$ cat config.mk
export PLATFORM = asap7
export DESIGN_NAME = uart_rx_os
export DESIGN_NICKNAME = d
export VERILOG_FILES = /design/src/rtl/uart_rx_os.sv
export SDC_FILE = /design/constraint.sdc
export NUM_CORES = 1
export LEC_CHECK = 0
export BUFFER_PORTS_ARGS = -buffer_cell BUFx2_ASAP7_75t_R
export CAP_MARGIN = 20
export CORE_ASPECT_RATIO = 0.5
export CORE_MARGIN = 1
export CORE_UTILIZATION = 50
export CORNER = BC
export DETAILED_ROUTE_END_ITERATION = 7
export HOLD_SLACK_MARGIN = 15.0
export PLACE_DENSITY = 0.68
export SYNTH_ARGS = -nofsm -noshare
export SYNTH_HDL_FRONTEND = slang
export SYNTH_SLANG_ARGS = --single-unit
$ cat constraint.sdc
# times in ps, capacitances in fF
create_clock -name clk_in -period 400 [get_ports clk_in]
set_input_delay 0 -clock clk_in [delete_from_list [all_inputs] [get_ports clk_in]]
set_output_delay 0 -clock clk_in [all_outputs]
set_load 5 [all_outputs]
$ cat src/rtl/uart_rx_os.sv
// UART 8N1 receiver driven by a 16x oversample tick; majority-votes each bit at mid-cell
// and hands bytes out over a valid/ready handshake with framing-error and overrun pulses.
module uart_rx_os #(
    parameter int unsigned DATA_BITS  = 8,
    parameter int unsigned OVERSAMPLE = 16
) (
    input  logic                 clk_in,
    input  logic                 rst,
    input  logic                 tick_os,
    input  logic                 rx,
    output logic [DATA_BITS-1:0] rx_data,
    output logic                 rx_valid,
    input  logic                 rx_ready,
    output logic                 frame_err,
    output logic                 overrun,
    output logic                 busy
);

    localparam int unsigned CW = $clog2(OVERSAMPLE);
    localparam int unsigned IW = (DATA_BITS > 1) ? $clog2(DATA_BITS) : 1;
    localparam int unsigned M  = OVERSAMPLE / 2;

    localparam logic [CW-1:0] CNT_SA   = CW'(M - 1);
    localparam logic [CW-1:0] CNT_SB   = CW'(M);
    localparam logic [CW-1:0] CNT_SC   = CW'(M + 1);
    localparam logic [CW-1:0] CNT_LAST = CW'(OVERSAMPLE - 1);
    localparam logic [IW-1:0] IDX_LAST = IW'(DATA_BITS - 1);

    typedef enum logic [1:0] {StIdle, StStart, StData, StStop} state_e;

    state_e                 state_q, state_d;
    logic                   rx_meta_q, rx_s_q;
    logic [CW-1:0]          cnt_q, cnt_d;
    logic [IW-1:0]          idx_q, idx_d;
    logic                   line_idle_q, line_idle_d;
    logic [1:0]             samp_q, samp_d;
    logic [DATA_BITS-1:0]   shift_q, shift_d;
    logic [DATA_BITS-1:0]   rx_data_q, rx_data_d;
    logic                   rx_valid_q, rx_valid_d;
    logic                   frame_err_q, frame_err_d;
    logic                   overrun_q, overrun_d;
    logic                   maj;

    // Third vote is the live synchronised line at cnt = M+1.
    assign maj = (samp_q[0] & samp_q[1]) | (samp_q[0] & rx_s_q) | (samp_q[1] & rx_s_q);

    always_comb begin
        state_d     = state_q;
        cnt_d       = cnt_q;
        idx_d       = idx_q;
        line_idle_d = line_idle_q;
        samp_d      = samp_q;
        shift_d     = shift_q;
        rx_data_d   = rx_data_q;
        rx_valid_d  = rx_valid_q;
        frame_err_d = 1'b0;
        overrun_d   = 1'b0;

        if (rx_valid_q && rx_ready) begin
            rx_valid_d = 1'b0;
        end

        if (tick_os) begin
            if (cnt_q == CNT_SA) samp_d[0] = rx_s_q;
            if (cnt_q == CNT_SB) samp_d[1] = rx_s_q;

            unique case (state_q)
                StIdle: begin
                    if (rx_s_q) begin
                        line_idle_d = 1'b1;
                    end else if (line_idle_q) begin
                        state_d     = StStart;
                        cnt_d       = '0;
                        line_idle_d = 1'b0;
                    end
                end
                StStart: begin
                    cnt_d = cnt_q + 1'b1;
                    if (cnt_q == CNT_SC && maj) begin
                        state_d = StIdle;
                        cnt_d   = '0;
                    end else if (cnt_q == CNT_LAST) begin
                        state_d = StData;
                        cnt_d   = '0;
                        idx_d   = '0;
                    end
                end
                StData: begin
                    cnt_d = cnt_q + 1'b1;
                    if (cnt_q == CNT_SC) begin
                        shift_d = {maj, shift_q[DATA_BITS-1:1]};
                    end
                    if (cnt_q == CNT_LAST) begin
                        cnt_d = '0;
                        if (idx_q == IDX_LAST) begin
                            state_d = StStop;
                        end else begin
                            idx_d = idx_q + 1'b1;
                        end
                    end
                end
                StStop: begin
                    cnt_d = cnt_q + 1'b1;
                    // Leave half a bit early so the next start edge is never missed.
                    if (cnt_q == CNT_SC) begin
                        state_d = StIdle;
                        cnt_d   = '0;
                        idx_d   = '0;
                        if (maj) begin
                            rx_data_d  = shift_q;
                            rx_valid_d = 1'b1;
                            overrun_d  = rx_valid_q & ~rx_ready;
                        end else begin
                            frame_err_d = 1'b1;
                        end
                    end
                end
                default: state_d = StIdle;
            endcase
        end
    end

    always_ff @(posedge clk_in or negedge rst) begin
        if (!rst) begin
            state_q     <= StIdle;
            rx_meta_q   <= 1'b1;
            rx_s_q      <= 1'b1;
            cnt_q       <= '0;
            idx_q       <= '0;
            line_idle_q <= 1'b0;
            samp_q      <= '0;
            shift_q     <= '0;
            rx_data_q   <= '0;
            rx_valid_q  <= 1'b0;
            frame_err_q <= 1'b0;
            overrun_q   <= 1'b0;
        end else begin
            state_q     <= state_d;
            rx_meta_q   <= rx;
            rx_s_q      <= rx_meta_q;
            cnt_q       <= cnt_d;
            idx_q       <= idx_d;
            line_idle_q <= line_idle_d;
            samp_q      <= samp_d;
            shift_q     <= shift_d;
            rx_data_q   <= rx_data_d;
            rx_valid_q  <= rx_valid_d;
            frame_err_q <= frame_err_d;
            overrun_q   <= overrun_d;
        end
    end

    assign rx_data   = rx_data_q;
    assign rx_valid  = rx_valid_q;
    assign frame_err = frame_err_q;
    assign overrun   = overrun_q;
    assign busy      = (state_q != StIdle);

endmodule
==> out/results.txt, run 1 <==
Tcrit/Tclk final -> 0.583
Synth Cell Area -> 26.0 um^2
Final Critical Period -> 233 ps
Clock sinks -> 33
Synthesized area per cell -> 0.146 um^2
Hold-fix buffers at CTS -> 17
Cell area power density -> 11700 nW/um^2
Critical Path Sink Type -> flip-flop
# IOs -> 17
Insertion delay to the later sink of the worst-skew pair -> 37 ps
Routed Wire Length -> 421 um
Startpoint Class -> flip-flop
Post-synth top area cell -> DFFASRHQNx1
M3 wire len -> 207 um
Gr usage total -> 0.0646
CP max stage cell -> DFFASRHQNx1
TritonCTS buffer count -> 5
Post-synthesis sequential area ratio -> 0.482
Commonest non-fill, non-tap cell in the layout -> BUFx2
Warnings from Yosys -> 1
Fmax achieved -> 4.28 GHz
DR pass1 iterations -> 3
Worst path max stage delay -> 80 ps
Pwr Total -> 0.000356 W
Core Region -> 49.3 um^2
Starting density of the core -> 0.526
# resized after CTS -> 0
Post-DP HPWL -> 292 um
Leakage -> 16.1 nW
Setup TNS -> 0 ps
Family with the most delay on the worst path -> flip-flops
Maximum fanout along the worst path -> 13
Vias per std cell -> 6.14
Top cells by area, synth -> DFFASRHQNx1 48%, AOI21x1 9.4%, AND2x2 7.1%, INVx1 4.2%, AND3x1 3.4%
Die Footprint -> 86.5 um^2
Multi-input logic area -> 11.3 um^2
Hold Violations, Final -> 0
Commonest non-fill, non-tap cells in the layout -> 39 x BUFx2, 33 x DFFASRHQNx1, 33 x TIEHIx1
DRC viols -> 0
Yosys cell types -> 31
# rows -> 18
Vias in the first global route -> 1628
Per-cell routed wire length -> 1.52 um
Die Ht -> 7.09 um
H-tree lvl count -> 2
DR iter-0 viols -> 62
Skew final -> 3.18 ps
Critical path arrival -> 260 ps
Area Overhead vs Synth -> 17.6%
Max_slew headroom -> 0.639
Clock Path Buffers -> 2
Share of post-route cells with drive strength above 1 -> 0.332
Post-synthesis cell count -> 178
Worst-path clk slew -> 23 ps
Setup Viol. Count Final -> 0
Sequential Area -> 12.5 um^2
FILL cells -> 265
Routability congestion estimate from global placement -> 0.480
Maximum VDD drop -> 3750 uV
Post-CTS Setup Bufs -> 0
First-pass GRT wire length -> 726 um
RSZ-0062 raised after global routing -> no
Required @ worst endpoint -> 426 ps
Antenna Nets Post-Route -> 0
WS Path Type -> flip-flop to flip-flop
Status -> finished clean
WL M4 -> 40 um
Final net count -> 245
Cells along the critical path -> INVx1, OR3x2, AOI211x1, AND4x1, AO221x2
Synth top area share -> 0.482
# Max-Cap Violations -> 0
Final slew viol count -> 0
GRT Residual Overflow -> 0
TritonCTS clock tree -> done
Die X -> 12.2 um
Clock root cell -> BUFx2
Via count -> 1702
Post-Route Utilization -> 0.619
Wl on M2 -> 164 um
Worst Max-Slew Pin Slew -> 115 ps
Port Buf Inserts -> 16
Diodes inserted -> 0
Worst min path class -> input pin to async pin
Largest net degree at the start of global routing -> 34
FF+latch count, synth -> 33
CP bufs+invs -> 1
stage by stage:
stage	area (um^2)	cells	worst slack, ps	hold slack [ps]
2_1_floorplan	27.4	210	213	-25.8
3_3_place_gp	28.6	252	175	1.04
3_5_place_dp	28.6	252	172	1.24
4_1_cts	30.5	277	170	17.5
5_1_grt	30.5	277	161	18.1
6_report	30.5	277	167	19.3
area by class of cell:
| type | instances | area share |
|---|---|---|
| Clock buffer | 7 | 0.0201 |
| Timing Repair Buffer | 33 | 0.0788 |
| Inverter | 25 | 0.0358 |
| Multi-Input combinational cell | 109 | 0.372 |
| Clock inverter | 1 | 0.00239 |
| Tap cell | 36 | 0.0344 |
| Sequential cell | 33 | 0.410 |
| Tie cell | 33 | 0.0473 |
path summary, 6_finish.rpt:
path | start | endpoint | slack (ps) | cells after the start
setup / recovery | state_q[0] | idx_q[1] | 167 | 5
min in group clk_in | rx | rx_meta_q | 19 | 6
hold reg to reg | rx_meta_q | rx_s_q | 30 | 1
setup reg to reg | state_q[0] | idx_q[1] | 167 | 5
max in group asynchronous | rst | rx_meta_q | 325 | 5
hold / removal | rst | overrun | 19 | 5
where the power goes:
group	internal (W)	total, W	switching (W)
Sequential	0.000127	0.000167	0.0000400
Clock	0.0000326	0.0000753	0.0000428
Combinational	0.0000514	0.000114	0.0000621
logic make-up after synthesis:
kind of cell | after synthesis | synth area share
simple gates | 66 | 0.237
compound gates | 42 | 0.196
buf+inv | 35 | 0.0792
flops | 33 | 0.482
fa+ha+maj | 1 | 0.00506
other cells | 1 | 0.00169
cells in the mapped netlist, drive strengths merged:
library cell,number
OR5,1
AOI211,3
OAI21,6
OR3,8
AO221,1
MAJ,1
BUF,10
AND4,2
INV,25
AND5,1
NOR3,1
OAI22,1
NOR2,4
OR2,4
AND2,21
TIEHI,1
AOI21,21
OA211,4
DFFASRHQN,33
OA22,1
AND3,11
AO21,3
OA21,2
OR4,4
NAND2,9
routing by layer:
metal,global-route usage,up-vias,part of all wire
M3,0.129,87,0.49
M7,0,-,0
M5,0.0160,0,0.021
M6,0,0,0
M2,0.147,922,0.39
M4,0.0249,13,0.095
M1,-,680,-
flip-flops by register name, summed over array words and instances, names as in the netlist:
register	flops
line_idle_q	1
cnt_q	4
rx_data	8
rx_valid	1
idx_q	3
frame_err	1
rx_meta_q	1
overrun	1
rx_s_q	1
state_q	2
samp_q	2
shift_q	8
worst reg2reg max path, stage by stage, from the launching register on:
cell         delay (ps)
DFFASRHQNx1          80
INVx1                27
OR3x2                30
AOI211x1             35
AND4x1               30
AO221x2              20
Note: power is estimated with default switching activity, not from simulation.
==> run 2, diff against run 1 <==
PLACE_DENSITY = 0.71   (was 0.68)
clock period = 190 ps   (was 400 ps; I/O delays follow)
==> out/results.txt, run 2 (same netlist as run 1, synthesis figures left out) <==
Commonest non-fill, non-tap cells in the layout -> 39 x BUFx2, 33 x DFFASRHQNx1, 33 x TIEHIx1 (unchanged)
Critical path arrival -> 213 ps (was 260 ps)
Largest net degree at the start of global routing -> 34 (unchanged)
DRC viols -> 0 (unchanged)
Placed Area -> 29.9 um^2 (was 28.6 um^2)
Final net count -> 264 (was 245)
DR iter-0 viols -> 60 (was 62)
Worst-path clk slew -> 24 ps (was 23 ps)
Max_slew headroom -> 0.652 (was 0.639)
Status -> finished clean (unchanged)
Via count -> 1811 (was 1702)
Die Ht -> 7.09 um (unchanged)
Die X -> 12.2 um (unchanged)
# IOs -> 17 (unchanged)
Gr usage total -> 0.0680 (was 0.0646)
Sw Pwr -> 0.000317 W (was 0.000145 W)
Non-Filler Instances -> 296 (was 277)
Final WS setup -> 2.65 ps (was 167 ps)
First-pass GRT wire length -> 746 um (was 726 um)
Sw frac -> 0.393 (was 0.407)
Sequential Power Share -> 0.366 (was 0.469)
Port Buf Inserts -> 16 (unchanged)
# rows -> 18 (unchanged)
CP max stage cell -> DFFASRHQNx1 (unchanged)
Clock root cell -> BUFx2 (unchanged)
Setup Viol. Count Final -> 0 (unchanged)
Routability congestion estimate from global placement -> 0.469 (was 0.480)
Die Footprint -> 86.5 um^2 (unchanged)
RSZ-0062 raised after global routing -> no (unchanged)
Final non-filler cell area -> 32.3 um^2 (was 30.5 um^2)
Cells after DPL -> 266 (was 252)
Worst path max stage delay -> 55 ps (was 80 ps)
Clock sinks -> 33 (unchanged)
Fmax achieved -> 5.34 GHz (was 4.28 GHz)
H-tree lvl count -> 2 (unchanged)
Per-cell routed wire length -> 1.49 um (was 1.52 um)
TritonCTS clock tree -> done (unchanged)
Vias per std cell -> 6.12 (was 6.14)
DR pass1 iterations -> 4 (was 3)
Routed Wire Length -> 440 um (was 421 um)
Worst min path class -> input pin to flip-flop (was input pin to async pin)
Dpl ws -> -4.80 ps (was 172 ps)
Reg2Reg Setup Slack -> 3 ps (was 167 ps)
Required @ worst endpoint -> 216 ps (was 426 ps)
Vias in the first global route -> 1710 (was 1628)
Leakage -> 18.4 nW (was 16.1 nW)
Share of post-route cells with drive strength above 1 -> 0.385 (was 0.332)
Maximum VDD drop -> 7980 uV (was 3750 uV)
Area Overhead vs Synth -> 24.6% (was 17.6%)
Combinational power share -> 0.433 (was 0.319)
Worst Max-Slew Pin Slew -> 111 ps (was 115 ps)
Startpoint Class -> flip-flop (unchanged)
Critical Path Sink Type -> flip-flop (unchanged)
TritonCTS buffer count -> 5 (unchanged)
Final Critical Period -> 187 ps (was 233 ps)
Clk network pwr share -> 0.201 (was 0.212)
Maximum fanout along the worst path -> 8 (was 13)
Tcrit/Tclk final -> 0.986 (was 0.583)
GRT Residual Overflow -> 0 (unchanged)
WS Path Type -> flip-flop to flip-flop (unchanged)
Skew final -> 2.88 ps (was 3.18 ps)
Final slew viol count -> 0 (unchanged)
Core Region -> 49.3 um^2 (unchanged)
FILL cells -> 266 (was 265)
Post-DP HPWL -> 314 um (was 292 um)
Starting density of the core -> 0.526 (unchanged)
# Max-Cap Violations -> 0 (unchanged)
Clock Path Buffers -> 2 (unchanged)
Internal -> 0.000489 W (was 0.000211 W)
Diodes inserted -> 0 (unchanged)
Hold Violations, Final -> 0 (unchanged)
Commonest non-fill, non-tap cell in the layout -> BUFx2 (unchanged)
Insertion delay to the later sink of the worst-skew pair -> 38 ps (was 37 ps)
Cells along the critical path -> BUFx3, NAND2x2, OR2x2, AOI211x1, BUFx6f, AND4x1, AO221x2 (was INVx1, OR3x2, AOI211x1, AND4x1, AO221x2)
Cell area power density -> 24900 nW/um^2 (was 11700 nW/um^2)
Antenna Nets Post-Route -> 0 (unchanged)
-- run 2: worst paths after layout --
check	start	end	depth (start not counted)
min in group asynchronous	rst	cnt_q[2]	5
max in group asynchronous	rst	rx_s_q	5
max reg2reg	cnt_q[2]	idx_q[1]	7
max	cnt_q[2]	idx_q[1]	7
min reg2reg	rx_meta_q	rx_s_q	1
min	rx	rx_meta_q	6
-- run 2: cell type report --
type	count	area, um^2	area share
sequential	33	12.5	0.387
multi-input combinational	109	11.4	0.351
timing repair buffer	52	4.18	0.129
tie	33	1.44	0.0447
inverter	25	1.09	0.0338
tap	36	1.05	0.0325
clock buffer	7	0.612	0.0189
clock inverter	1	0.0729	0.00226
-- run 2: power groups by stage --
stage	sequential [W]	combinational (W)	clock (W)
6_report	0.000295	0.000349	0.000162
5_1_grt	0.000298	0.000364	0.000171
4_1_cts	0.000298	0.000333	0.000162
3_5_place_dp	0.000306	0.000315	0
3_3_place_gp	0.000305	0.000310	0
2_1_floorplan	0.000298	0.000279	0
-- run 2: timing repair --
action	in CTS	in global routing
hold buffers	17	0
pin swaps	2	0
setup buffers	3	2
endpoints found under the setup margin	14	10
endpoints found under the hold margin	45	0
resized for setup	1	0
-- run 2: routing by layer --
layer,track usage,vias to the layer above,wire (um)
M6,0,0,0
M7,0,-,0
M4,0.0276,13,35
M5,0.0200,0,8
M3,0.137,73,222
M2,0.149,1007,173
M1,-,718,-
-- run 2: critical path: cells and delay by family, from the launching register on --
kind / cells / cell delay, ps
flops: 1 / 55
simple gates: 3 / 47
buf+inv: 2 / 37
compound gates: 2 / 33
-- run 2: through the flow --
stage / hold slack (ps) / TNS [ps] / util / power [W]
after floorplan: -25.8 / 0 / - / 0.000576
after global placement: 1.08 / -10.0 / 0.606 / 0.000616
after detailed placement: 1.12 / -40.7 / 0.606 / 0.000621
after CTS: 17.0 / 0 / 0.652 / 0.000793
after global routing: 15.8 / 0 / 0.655 / 0.000832
final: 17.8 / 0 / 0.655 / 0.000806
==> run 3, diff against run 2 <==
ABC_AREA = 1   (was unset)
==> out/results.txt, run 3 <==
TritonCTS clock tree -> done (unchanged)
Reg-to-reg startpoint -> state_q[1] (was cnt_q[2])
# rows -> 18 (unchanged)
Final non-filler cell area -> 33.2 um^2 (was 32.3 um^2)
Reg2Reg Setup Slack -> 6 ps (was 3 ps)
Commonest non-fill, non-tap cells in the layout -> 39 x BUFx2, 33 x DFFASRHQNx1, 33 x TIEHIx1 (unchanged)
First-pass GRT wire length -> 737 um (was 746 um)
Worst hold stages -> 6 (unchanged)
TritonCTS buffer count -> 5 (unchanged)
Cell area power density -> 40500 nW/um^2 (was 24900 nW/um^2)
Hold path startpoint -> rx (unchanged)
Status -> finished clean (unchanged)
Fmax achieved -> 5.44 GHz (was 5.34 GHz)
Largest net degree at the start of global routing -> 34 (unchanged)
Vias in the first global route -> 1722 (was 1710)
Leakage -> 16.6 nW (was 18.4 nW)
Final slew viol count -> 0 (unchanged)
Final net count -> 268 (was 264)
Max_slew headroom -> 0.652 (about the same)
Reg2Reg Depth -> 5 (was 7)
WS Path Type -> flip-flop to flip-flop (unchanged)
GRT Residual Overflow -> 0 (unchanged)
Routed Wire Length -> 396 um (was 440 um)
Clock Path Buffers -> 2 (unchanged)
Setup TNS -> 0 ps (unchanged)
Cells after DPL -> 273 (was 266)
Post-synthesis cell count -> 184 (was 178)
Maximum fanout along the worst path -> 18 (was 8)
# IOs -> 17 (unchanged)
Synth cell count leaders -> 33 x DFFASRHQNx1, 26 x INVx1, 24 x NAND2x1 (was 33 x DFFASRHQNx1, 25 x INVx1, 21 x AND2x2, 21 x AOI21x1, 10 x AND3x1)
Antenna Nets Post-Route -> 0 (unchanged)
Per-cell routed wire length -> 1.32 um (was 1.49 um)
Worst Max-Slew Pin Slew -> 111 ps (about the same)
Final Critical Period -> 184 ps (was 187 ps)
Worst Hold End -> rx_meta_q (unchanged)
Post-synthesis sequential area ratio -> 0.466 (was 0.482)
Startpoint Class -> flip-flop (unchanged)
Commonest non-fill, non-tap cell in the layout -> BUFx2 (unchanged)
Starting density of the core -> 0.536 (was 0.526)
FF+latch count, synth -> 33 (unchanged)
Via count -> 1692 (was 1811)
Pwr Total -> 0.00135 W (was 0.000806 W)
Worst path max stage delay -> 61 ps (was 55 ps)
DR iter-0 viols -> 43 (was 60)
H-tree lvl count -> 2 (unchanged)
Critical Path Sink Type -> flip-flop (unchanged)
Routability congestion estimate from global placement -> 0.504 (was 0.469)
Post-synth top area cell -> DFFASRHQNx1 (unchanged)
Vias per std cell -> 5.64 (was 6.12)
Cells along the critical path -> NOR2x1, AND4x1, NAND2x2, NAND2x1, OAI21x1 (was BUFx3, NAND2x2, OR2x2, AOI211x1, BUFx6f, AND4x1, AO221x2)
Required @ worst endpoint -> 213 ps (was 216 ps)
Gr usage total -> 0.0636 (was 0.0680)
Critical path arrival -> 207 ps (was 213 ps)
Post-DP HPWL -> 297 um (was 314 um)
DR pass1 iterations -> 2 (was 4)
Port Buf Inserts -> 16 (unchanged)
Area Overhead vs Synth -> 23.6% (was 24.6%)
CP max stage cell -> DFFASRHQNx1 (unchanged)
Core Region -> 50.1 um^2 (was 49.3 um^2)
DRC viols -> 0 (unchanged)
Most frequent cell after synthesis -> DFFASRHQNx1 (unchanged)
Synth top area share -> 0.466 (was 0.482)
Share of post-route cells with drive strength above 1 -> 0.303 (was 0.385)
Die Ht -> 7.18 um (was 7.09 um)
Clock root cell -> BUFx2 (unchanged)
Setup Viol. Count Final -> 0 (unchanged)
Warnings from Yosys -> 1 (unchanged)
Non-Filler Instances -> 300 (was 296)
Maximum VDD drop -> 15500 uV (was 7980 uV)
Die Footprint -> 88.8 um^2 (was 86.5 um^2)
Die X -> 12.4 um (was 12.2 um)
FILL cells -> 264 (was 266)
Top cells by area, synth -> DFFASRHQNx1 47%, OAI21x1 9.1%, NAND2x1 7.8%, NOR2x1 4.9%, AOI21x1 4.3% (was DFFASRHQNx1 48%, AOI21x1 9.4%, AND2x2 7.1%, INVx1 4.2%, AND3x1 3.4%)
Synth Cell Area -> 26.9 um^2 (was 26.0 um^2)
# Max-Cap Violations -> 0 (unchanged)
# resized after CTS -> 0 (was 1)
Ys async rst share -> 1.00 (unchanged)
Worst min path class -> input pin to flip-flop (unchanged)
Synthesized area per cell -> 0.146 um^2 (about the same)
Yosys cell types -> 24 (was 31)
Capturing point of the worst reg2reg path -> rx_data[2] (was idx_q[1])
Insertion delay to the later sink of the worst-skew pair -> 37 ps (was 38 ps)
Synth Flop Type -> DFFASRHQNx1 (unchanged)
Hold Violations, Final -> 0 (unchanged)
Diodes inserted -> 0 (unchanged)
Skew final -> 2.85 ps (was 2.88 ps)
Tcrit/Tclk final -> 0.968 (was 0.986)
RSZ-0062 raised after global routing -> no (unchanged)
Placed Area -> 30.8 um^2 (was 29.9 um^2)
Worst-path clk slew -> 23 ps (was 24 ps)
Clock sinks -> 33 (unchanged)
-- run 3: cell types whose count changed after synthesis, moves of 4 or more --
cell | previous run | this run
NOR3x1 | 1 | 6
NOR2x2 | 0 | 7
OA211x2 | 4 | 0
BUFx3 | 6 | 1
AOI21x1 | 21 | 10
OR4x1 | 4 | 0
AND3x1 | 10 | 5
OR3x1 | 7 | 0
NOR2x1 | 4 | 15
NAND2x1 | 7 | 24
OAI21x1 | 6 | 21
AO21x1 | 2 | 8
AND2x2 | 21 | 3
-- run 3: power by group --
part / total (W) / internal [W] / switching [W]
Combinational: 0.000723 / 0.000274 / 0.000449
Sequential: 0.000421 / 0.000352 / 0.0000693
Clock: 0.000202 / 0.000113 / 0.0000887
-- run 3: worst max-delay path, delay by kind of cell (launching register included) --
kind / cells / cell delay, ps
DFF: 1 / 61
AOI/OAI and AO/OA: 1 / 8
and+or+nand+nor: 4 / 94
-- run 3: routing by layer --
metal	track usage	vias up	wire length (um)
M7	0	-	0
M6	0	0	0
M5	0.0158	0	9
M4	0.0262	12	26
M3	0.127	47	193
M2	0.143	933	167
M1	-	700	-
-- run 3: logic make-up after synthesis --
| kind of cell | after synthesis | synth area share |
|---|---|---|
| other | 1 | 0.00163 |
| XOR/XNOR | 1 | 0.00597 |
| buffers and inverters | 35 | 0.0727 |
| AND/OR/NAND/NOR | 70 | 0.274 |
| flip-flops | 33 | 0.466 |
| AO/OA/AOI/OAI | 44 | 0.180 |
-- run 3: timing repair --
item / CTS / global route
setup endpoints to repair: 0 / 9
setup buffers: 0 / 2
hold buffers: 17 / 0
endpoints found under the hold margin: 47 / 0
-- run 3: cell type report --
class	count	area, um^2	area share
repair buffers	44	3.43	0.103
flip-flops and latches	33	12.5	0.377
well taps	36	1.05	0.0316
clock buffers	8	0.904	0.0272
inverters	31	1.50	0.0453
multi-input cells	115	12.3	0.372
tie cells	33	1.44	0.0435
-- run 3: worst max-delay path by stage --
stage	endpoint	startpoint	slack (ps)	cells past startpoint
finish	rx_data[2]	state_q[1]	6	5
global route	rx_data[2]	state_q[1]	0.8	5
CTS	state_q[0]	cnt_q[1]	3	7
detailed placement	state_q[0]	cnt_q[1]	5	7
global placement	state_q[0]	cnt_q[1]	6	7
floorplan	state_q[0]	cnt_q[0]	10	6
-- run 3: metrics by stage --
step           worst slack (ps)  hold WS (ps)  utilization
3_5_place_dp               4.76          1.12        0.615
6_report                   6.06          18.5        0.662
4_1_cts                    2.81          17.7        0.657
5_1_grt                   0.770          17.7        0.662
2_1_floorplan              9.52         -25.8            -
3_3_place_gp               6.37          1.05        0.615
